[config.mk]
export PLATFORM = asap7
export DESIGN_NAME = alu_writeback_stage
export DESIGN_NICKNAME = d
export VERILOG_FILES = /design/src/rtl/alu_writeback_stage.sv
export SDC_FILE = /design/constraint.sdc
export NUM_CORES = 1
export LEC_CHECK = 0
export BUFFER_PORTS_ARGS = -buffer_cell BUFx3_ASAP7_75t_R
export CAP_MARGIN = 5
export CORE_ASPECT_RATIO = 1.25
export CORE_MARGIN = 1
export CORE_UTILIZATION = 35
export CORNER = BC
export CTS_BUF_LIST = BUFx8_ASAP7_75t_R BUFx16f_ASAP7_75t_R
export DETAILED_ROUTE_END_ITERATION = 16
export SLEW_MARGIN = 20
export SYNTH_ARGS = -nofsm -noshare
export SYNTH_HDL_FRONTEND = slang
export SYNTH_SLANG_ARGS = --single-unit
[constraint.sdc]
# times in ps, capacitances in fF
create_clock -name clk -period 440 [get_ports clk]
set_input_delay 22 -clock clk [delete_from_list [all_inputs] [get_ports clk]]
set_output_delay 22 -clock clk [all_outputs]
set_load 5 [all_outputs]
[src/rtl/alu_writeback_stage.sv]
// Execute-to-writeback buffer: 2-entry in-order queue draining ALU results to the register file,
// with in-flight forwarding lookup. Optional architectural flags register enabled by WB_FLAGS_REG_EN.
module alu_writeback_stage #(
    parameter int DATA_WIDTH     = 32,
    parameter int REG_ADDR_WIDTH = 5
) (
    input  logic                      clk,
    input  logic                      rst,
    input  logic                      in_valid,
    output logic                      in_ready,
    input  logic [DATA_WIDTH-1:0]     in_result,
    input  logic [7:0]                in_flags,
    input  logic [6:0]                in_opcode,
    input  logic [REG_ADDR_WIDTH-1:0] in_rd,
    input  logic                      in_wb_en,
    output logic                      rf_we,
    input  logic                      rf_ready,
    output logic [REG_ADDR_WIDTH-1:0] rf_waddr,
    output logic [DATA_WIDTH-1:0]     rf_wdata,
    output logic [7:0]                flags_reg,
    input  logic [REG_ADDR_WIDTH-1:0] q_rs1,
    input  logic [REG_ADDR_WIDTH-1:0] q_rs2,
    output logic                      fwd1_hit,
    output logic                      fwd2_hit,
    output logic [DATA_WIDTH-1:0]     fwd1_data,
    output logic [DATA_WIDTH-1:0]     fwd2_data
);

    logic [1:0]                count_reg;
    logic [1:0]                count_next;
    logic                      head_reg;
    logic                      tail_reg;

    logic [DATA_WIDTH-1:0]     result_mem [2];
    logic [REG_ADDR_WIDTH-1:0] rd_mem     [2];
    logic [1:0]                wb_en_mem;

    logic                      push;
    logic                      pop;
    logic                      head_writes;

    logic [1:0]                entry_valid;
    logic [1:0]                match1;
    logic [1:0]                match2;
    logic                      young_idx;

    assign in_ready    = (count_reg != 2'd2);
    assign push        = in_valid && in_ready;
    assign head_writes = (count_reg != 2'd0) && wb_en_mem[head_reg] && (rd_mem[head_reg] != '0);
    // Non-writing heads (wb_en=0 or rd=x0) retire without waiting on the register file.
    assign pop         = (count_reg != 2'd0) && (!head_writes || rf_ready);

    assign rf_we    = head_writes;
    assign rf_waddr = head_writes ? rd_mem[head_reg]     : '0;
    assign rf_wdata = head_writes ? result_mem[head_reg] : '0;

    always_comb begin
        count_next = count_reg;
        case ({push, pop})
            2'b10:   count_next = count_reg + 2'd1;
            2'b01:   count_next = count_reg - 2'd1;
            default: count_next = count_reg;
        endcase
    end

    always_ff @(posedge clk or posedge rst) begin
        if (rst) begin
            count_reg <= 2'd0;
            head_reg  <= 1'b0;
            tail_reg  <= 1'b0;
        end else begin
            count_reg <= count_next;
            if (push) tail_reg <= ~tail_reg;
            if (pop)  head_reg <= ~head_reg;
        end
    end

    // Payload storage needs no reset: validity is carried entirely by count/head.
    always_ff @(posedge clk) begin
        if (push) begin
            result_mem[tail_reg] <= in_result;
            rd_mem[tail_reg]     <= in_rd;
            wb_en_mem[tail_reg]  <= in_wb_en;
        end
    end

    generate
        for (genvar gi = 0; gi < 2; gi++) begin : g_match
            assign entry_valid[gi] = (count_reg == 2'd2) ||
                                     ((count_reg == 2'd1) && (head_reg == 1'(gi)));
            assign match1[gi] = entry_valid[gi] && wb_en_mem[gi] &&
                                (rd_mem[gi] != '0) && (rd_mem[gi] == q_rs1);
            assign match2[gi] = entry_valid[gi] && wb_en_mem[gi] &&
                                (rd_mem[gi] != '0) && (rd_mem[gi] == q_rs2);
        end
    endgenerate

    // Youngest entry sits just behind the tail and takes priority over the older one.
    assign young_idx = ~tail_reg;

    always_comb begin
        fwd1_hit  = |match1;
        fwd2_hit  = |match2;
        fwd1_data = '0;
        fwd2_data = '0;
        if (match1[young_idx])      fwd1_data = result_mem[young_idx];
        else if (match1[tail_reg])  fwd1_data = result_mem[tail_reg];
        if (match2[young_idx])      fwd2_data = result_mem[young_idx];
        else if (match2[tail_reg])  fwd2_data = result_mem[tail_reg];
    end

`ifdef WB_FLAGS_REG_EN
    logic [7:0] flags_mem  [2];
    logic [6:0] opcode_mem [2];
    logic       flags_load;

    always_ff @(posedge clk) begin
        if (push) begin
            flags_mem[tail_reg]  <= in_flags;
            opcode_mem[tail_reg] <= in_opcode;
        end
    end

    // Only OP (0x33) and OP-IMM (0x13) results update the architectural flags.
    assign flags_load = pop && ((opcode_mem[head_reg] == 7'h33) || (opcode_mem[head_reg] == 7'h13));

    always_ff @(posedge clk or posedge rst) begin
        if (rst) begin
            flags_reg <= 8'h00;
        end else if (flags_load) begin
            flags_reg <= flags_mem[head_reg];
        end
    end
`else
    logic unused_flag_inputs;
    assign unused_flag_inputs = ^{in_flags, in_opcode};
    assign flags_reg          = 8'h00;
`endif

endmodule

==> results of run 1 <==
==> kinds of logic after synthesis <==
group           after synthesis  share of synthesized area
simple gates                154                      0.194
other cells                   2                    0.00122
xor+xnor                     21                     0.0470
flops                        80                      0.330
buf+inv                     103                      0.116
compound gates              194                      0.312
==> through the flow <==
step                worst slack [ps]  power (W)  utilization
finish                          66.0    0.00208        0.447
global route                    52.9    0.00215        0.447
detailed placement               110    0.00185        0.421
CTS                             63.1    0.00209        0.447
floorplan                        200    0.00166            -
global placement                 113    0.00184        0.421
==> repair_timing <==
action,CTS,global route
hold buffers,40,0
endpoints found under the hold margin,80,0
gates resized for setup,0,0
==> metal layers <==
layer,wire (um),vias to the layer above,share of wire,track usage
M6,0,0,0,0
M1,-,2223,-,-
M7,0,-,0,0
M5,78,0,0.045,0.0301
M3,850,303,0.49,0.161
M4,157,90,0.090,0.0240
M2,656,2995,0.38,0.171
==> worst max path at each step <==
| stage | from | endpoint | slack (ps) | cells past startpoint |
|---|---|---|---|---|
| global placement | head_reg | fwd1_data[21] | 113 | 8 |
| finish | head_reg | fwd1_data[12] | 66 | 8 |
| global route | head_reg | fwd1_data[12] | 53 | 8 |
| detailed placement | head_reg | fwd1_data[12] | 110 | 8 |
| floorplan | count_reg[1] | fwd2_data[10] | 200 | 9 |
| CTS | head_reg | fwd1_data[12] | 63 | 8 |
==> worst register-to-register path: stages (launching register included) <==
cell and delay (ps):
DFFASRHQNx1 63, INVx4 12, AND2x4 20, INVx4 9, AND3x2 68, BUFx6f 39
NOR2x1 33, AO21x1 17
==> area by class of cell <==
cell class | count | area [um2] | share of cell area
Sequential cell | 80 | 23.7 | 0.265
Timing Repair Buffer | 205 | 17.6 | 0.197
Multi-Input combinational cell | 369 | 39.6 | 0.444
Tie cell | 12 | 0.525 | 0.00588
Tap cell | 116 | 3.38 | 0.0379
Clock inverter | 6 | 0.481 | 0.00539
Inverter | 45 | 2.08 | 0.0234
Clock buffer | 10 | 1.90 | 0.0212
==> cells in the mapped netlist (2+ instances only) <==
master,count,area [um2]
BUFx6f,8,1.17
AOI211x1,2,0.350
AND4x1,2,0.204
AND3x1,11,0.962
OR3x1,7,0.612
INVx1,41,1.79
AND3x4,2,0.408
OAI21x1,3,0.350
NAND2x1,44,3.85
OAI22x1,64,9.33
XOR2x2,20,3.21
DFFASRHQNx1,4,1.52
BUFx2,34,2.48
INVx4,2,0.175
BUFx4f,5,0.583
AND5x1,2,0.233
INVx2,2,0.117
OA21x2,2,0.204
AND2x2,3,0.262
BUFx12f,6,1.57
OA211x2,39,4.55
AO21x1,81,7.09
DFFHQNx1,76,22.2
BUFx3,5,0.437
NOR2x1,79,6.91
==> power groups by stage <==
| stage | clock, W | sequential [W] | combinational [W] |
|---|---|---|---|
| after floorplan | 0 | 0.000751 | 0.000906 |
| after global placement | 0 | 0.000789 | 0.00105 |
| after detailed placement | 0 | 0.000793 | 0.00106 |
| after CTS | 0.000232 | 0.000785 | 0.00107 |
| after global routing | 0.000241 | 0.000798 | 0.00111 |
| final | 0.000228 | 0.000785 | 0.00107 |
==> cells in the final DEF (no fill, tap or decap), types with 3 or more instances in the layout <==
master,instances
TIELOx1,8
OR3x1,7
BUFx8,9
AND2x2,3
TIEHIx1,4
BUFx2,40
AND3x1,9
INVx3,3
NOR2x1,79
NAND2x1,44
AO21x1,81
BUFx3,161
OAI21x1,3
BUFx6f,4
OA211x2,39
INVx2,3
DFFHQNx1,76
DFFASRHQNx1,4
INVx1,41
XOR2x2,20
OAI22x1,64
==> out/qor.csv, run 1 <==
metric,value,unit
outcome,"finished, final reports clean",
drcViolationCount,0,
worst_pin_slew,157,ps
grt_max_degree,42,
timing.final.crit_share,0.850,
antennaDiodeCount,0,
grt_pass1_vias,5437,
start_kind,flop,
path_buf_inv,3,
synthCells,554,
drive_gt1_frac,0.409,
p_switching,0.000903,W
core_area,200,um2
slew_violations,0,
worstReg2RegEnd,result_mem[0][16],
p_int,0.00117,W
cp_top_family,buffers and inverters,
synth_area,71.7,um2
die_x,14.8,um
yosysWarnings,1,
finalSetupViolations,0,
layout.cells.non_filler,843,
reg2reg_from,count_reg[1],
ys_seq_elements,80,
largest_register_ffs,64,
cts_setup_buffers,0,
clockBufferDepth,2,
peakVddDrop,4.61,mV
overflow,0,
rows,58,
clkSinkCount,80,
portBuffers,156,
clock_latency,41,ps
rr_worst_depth,7,
rsz0062_at_grt,no,
cp.arrival,352,ps
fmax,2.67,GHz
synth_area_per_cell,0.129,um2
crit_path_cell_trace,INVx2 > AND3x4 > OA211x2 > AND4x2 > OAI21x1 > BUFx6f > OAI22x1 > BUFx3,
area_growth,24.5,%
largest_registers,"result_mem: 64 flops, rd_mem: 10 flops",
ys_async_sr_fraction,0.0500,
yosysSeqAreaShare,0.330,
grt_first_pass_wirelength,2690,um
critical_path_class,flop to output port,
sw_frac_of_total,0.435,
dpl.hpwl,1250,um
dp_cells,787,
worst_path_max_delay_cell,DFFASRHQNx1,
die_height,18,um
holdWs,3.72,ps
ys_types,35,
fin_crit,374,ps
synth_flop_cell,DFFHQNx1,
final_cell_area,89.3,um2
track_usage,0.0793,
placed_cell_area,84.0,um2
drv_cap,0,
gp_congestion,0.546,
seq_power_share,0.378,
n_fill_cell,1032,
crit_fanout,29,
cts_max_level,3,
final_nets,789,
cts_tree,built,
crit_required,418,ps
finalWirelength,1740,um
p_comb_frac,0.513,
power_density,23300,mW/mm2
finalHoldViolations,0,
p_leak,56.0,nW
drtAntennaViolNets,0,
dieArea,266,um2
largest_register,result_mem,
path_clk_slew,13,ps
cts_root_buf,BUFx8,
start_util,0.359,
cts_buffers,9,
end_kind,output port,
num_io_pins,180,
r2r_slack,176,ps
fin_skew,2.25,ps
via_per_inst,6.66,
power.share.clock,0.110,
slowest_delay,45,ps
dr.pass1.iters,3,
vias,5611,
setup_tns,0,ps
routedWlPerCell,2.07,um
relSlewSlack,0.508,
drtIter0Drc,146,
hold_class,input pin to asynchronous set/reset pin,
(Power assumes the default switching activity.)
==> inputs of run 2 (changes only) <==
==> constraint.sdc (replaced) <==
# times in ps, capacitances in fF
create_clock -name clk -period 440 [get_ports clk]
set_input_delay 132 -clock clk [delete_from_list [all_inputs] [get_ports clk]]
set_output_delay 132 -clock clk [all_outputs]
set_load 5 [all_outputs]
==> out/qor.csv, run 2 (synthesis gave the netlist of run 1 again) <==
metric,value,unit,change
outcome,"finished, final reports clean",,
crit_path_cell_trace,BUFx6f > XOR2x2 > AND3x1 > AND3x4 > AND3x1 > OR3x2 > BUFx6f > OAI22x1 > BUFx3,,
start_kind,input pin,,
reg2reg_from,count_reg[1],,
setup_tns,0,ps,unchanged
num_io_pins,180,,unchanged
rr_worst_depth,7,,unchanged
largest_register_ffs,64,,unchanged
fin_skew,2.04,ps,-0.212 ps
grt_pass1_vias,5269,,-3.1%
cts_tree,built,,
slowest_delay,22,ps,-23 ps
fmax,2.29,GHz,-14%
path_buf_inv,3,,unchanged
drv_cap,0,,unchanged
endpoint,fwd2_data[8],,
portBuffers,156,,unchanged
track_usage,0.0800,,+0.000703
area_growth,24.9,%,
worstHoldStart,wb_en_mem[0],,
drtAntennaViolNets,0,,unchanged
worst_pin_slew,136,ps,-21.2 ps
dpl.hpwl,1340,um,+7.1%
end_kind,output port,,
die_x,14.8,um,unchanged
n_fill_cell,1018,,-1.4%
cp.depth,9,,+1
clockBufferDepth,2,,unchanged
cts_root_buf,BUFx8,,
start_util,0.359,,unchanged
dieArea,266,um2,unchanged
path_clk_slew,12,ps,about the same
largest_register,result_mem,,
dr.pass1.iters,4,,+1
rows,58,,unchanged
final_cell_mix,"BUFx3, AO21x1, NOR2x1, DFFHQNx1, OAI22x1",,
die_height,18,um,unchanged
gp_congestion,0.585,,+7.2%
timing.final.crit_share,0.991,,+0.141
peakVddDrop,4.37,mV,-5.3%
finalHoldViolations,0,,unchanged
largest_registers,"result_mem: 64 flops, rd_mem: 10 flops",,
worst_path_max_delay_cell,XOR2x2,,
worstReg2RegEnd,rd_mem[1][0],,
clock_latency,40,ps,about the same
crit_required,308,ps,-110 ps
r2r_slack,179,ps,+3 ps
grt_first_pass_wirelength,2700,um,+0.22%
critical_path_class,input pin to output port,,
vias,5467,,-2.6%
cts_buffers,9,,unchanged
finalSetupViolations,0,,unchanged
crit_fanout,9,,-69%
holdWs,54.6,ps,+50.9 ps
drive_gt1_frac,0.399,,-0.00994
grt_max_degree,42,,unchanged
fin_crit,436,ps,+62.0 ps
clkSinkCount,80,,unchanged
power_density,23600,mW/mm2,+1.2%
drtIter0Drc,186,,+27%
rsz0062_at_grt,yes,,
cp_top_family,simple AND/OR/NAND/NOR gates,,
finalWirelength,1770,um,+1.4%
drcViolationCount,0,,unchanged
overflow,0,,unchanged
mostFrequentLayoutCell,BUFx3,,
relSlewSlack,0.575,,+0.0664
final_nets,772,,-2.2%
core_area,200,um2,unchanged
antennaDiodeCount,0,,unchanged
p_leak,59.4,nW,+6.0%
hold_class,flop to flop,,
cp.arrival,304,ps,-48 ps
via_per_inst,6.62,,-0.56%
cts_max_level,3,,unchanged
routedWlPerCell,2.14,um,+3.5%
worstSetupStartpoint,q_rs2[3],,
slew_violations,0,,unchanged
[run 2: cell types whose count changed in the layout (fill, tap and decap cells not counted), moves of 2 or more]
cell,change
INVx5,-2
BUFx6f,+13
OR3x2,+2
BUFx2,-40
BUFx3,+9
OR3x1,-2
[run 2: worst min path at each step]
stage	to	slack, ps	cells after the start
after floorplan	wb_en_mem[0]	50	2
after global placement	wb_en_mem[0]	54	2
after detailed placement	wb_en_mem[0]	54	2
after CTS	wb_en_mem[0]	55	2
after global routing	wb_en_mem[0]	57	2
final	wb_en_mem[0]	55	2
[run 2: per-stage QoR]
stage	setup WS (ps)	utilization	total power, W	std cells	instance area [um2]
6_report	4.02	0.448	0.00211	826	89.5
5_1_grt	-0.228	0.448	0.00218	826	89.5
4_1_cts	1.48	0.447	0.00211	825	89.2
3_5_place_dp	-8.43	0.433	0.00186	809	86.5
3_3_place_gp	-9.44	0.433	0.00185	809	86.5
2_1_floorplan	29.5	-	0.00166	564	72.1
[run 2: layout make-up]
cell class	count	area (um2)	area share
clock buffer	12	2.39	0.0267
clock inverter	4	0.248	0.00277
inverter	45	2.08	0.0233
multi-input combinational	369	39.7	0.444
sequential	80	23.7	0.265
tap	116	3.38	0.0378
tie	12	0.525	0.00586
timing repair buffer	188	17.5	0.195
[run 2: tightest hold or removal path, stage by stage, from the launching register on]
cell and delay [ps]:
DFFHQNx1 42, NOR2x1 11, AO21x1 14
[run 2: timing repair]
| item | CTS | global route |
|---|---|---|
| resized for setup | 3 | 9 |
| setup buffers | 0 | 0 |
| setup endpoints to repair | 43 | 30 |
| hold buffers | 0 | 0 |
| pin swaps | 0 | 7 |
| cloned | 0 | 1 |
[run 2: power by group]
part	total (W)	switching (W)	internal, W
sequential	0.000788	0.000256	0.000532
clock	0.000249	0.000102	0.000147
combinational	0.00107	0.000546	0.000525
[run 2: routing by layer]
metal / GRT usage / wire [um] / vias up
M4: 0.0262 / 177 / 90
M6: 0 / 0 / 0
M7: 0 / 0 / -
M5: 0.0314 / 82 / 0
M2: 0.173 / 659 / 2861
M3: 0.161 / 848 / 327
M1: - / - / 2189
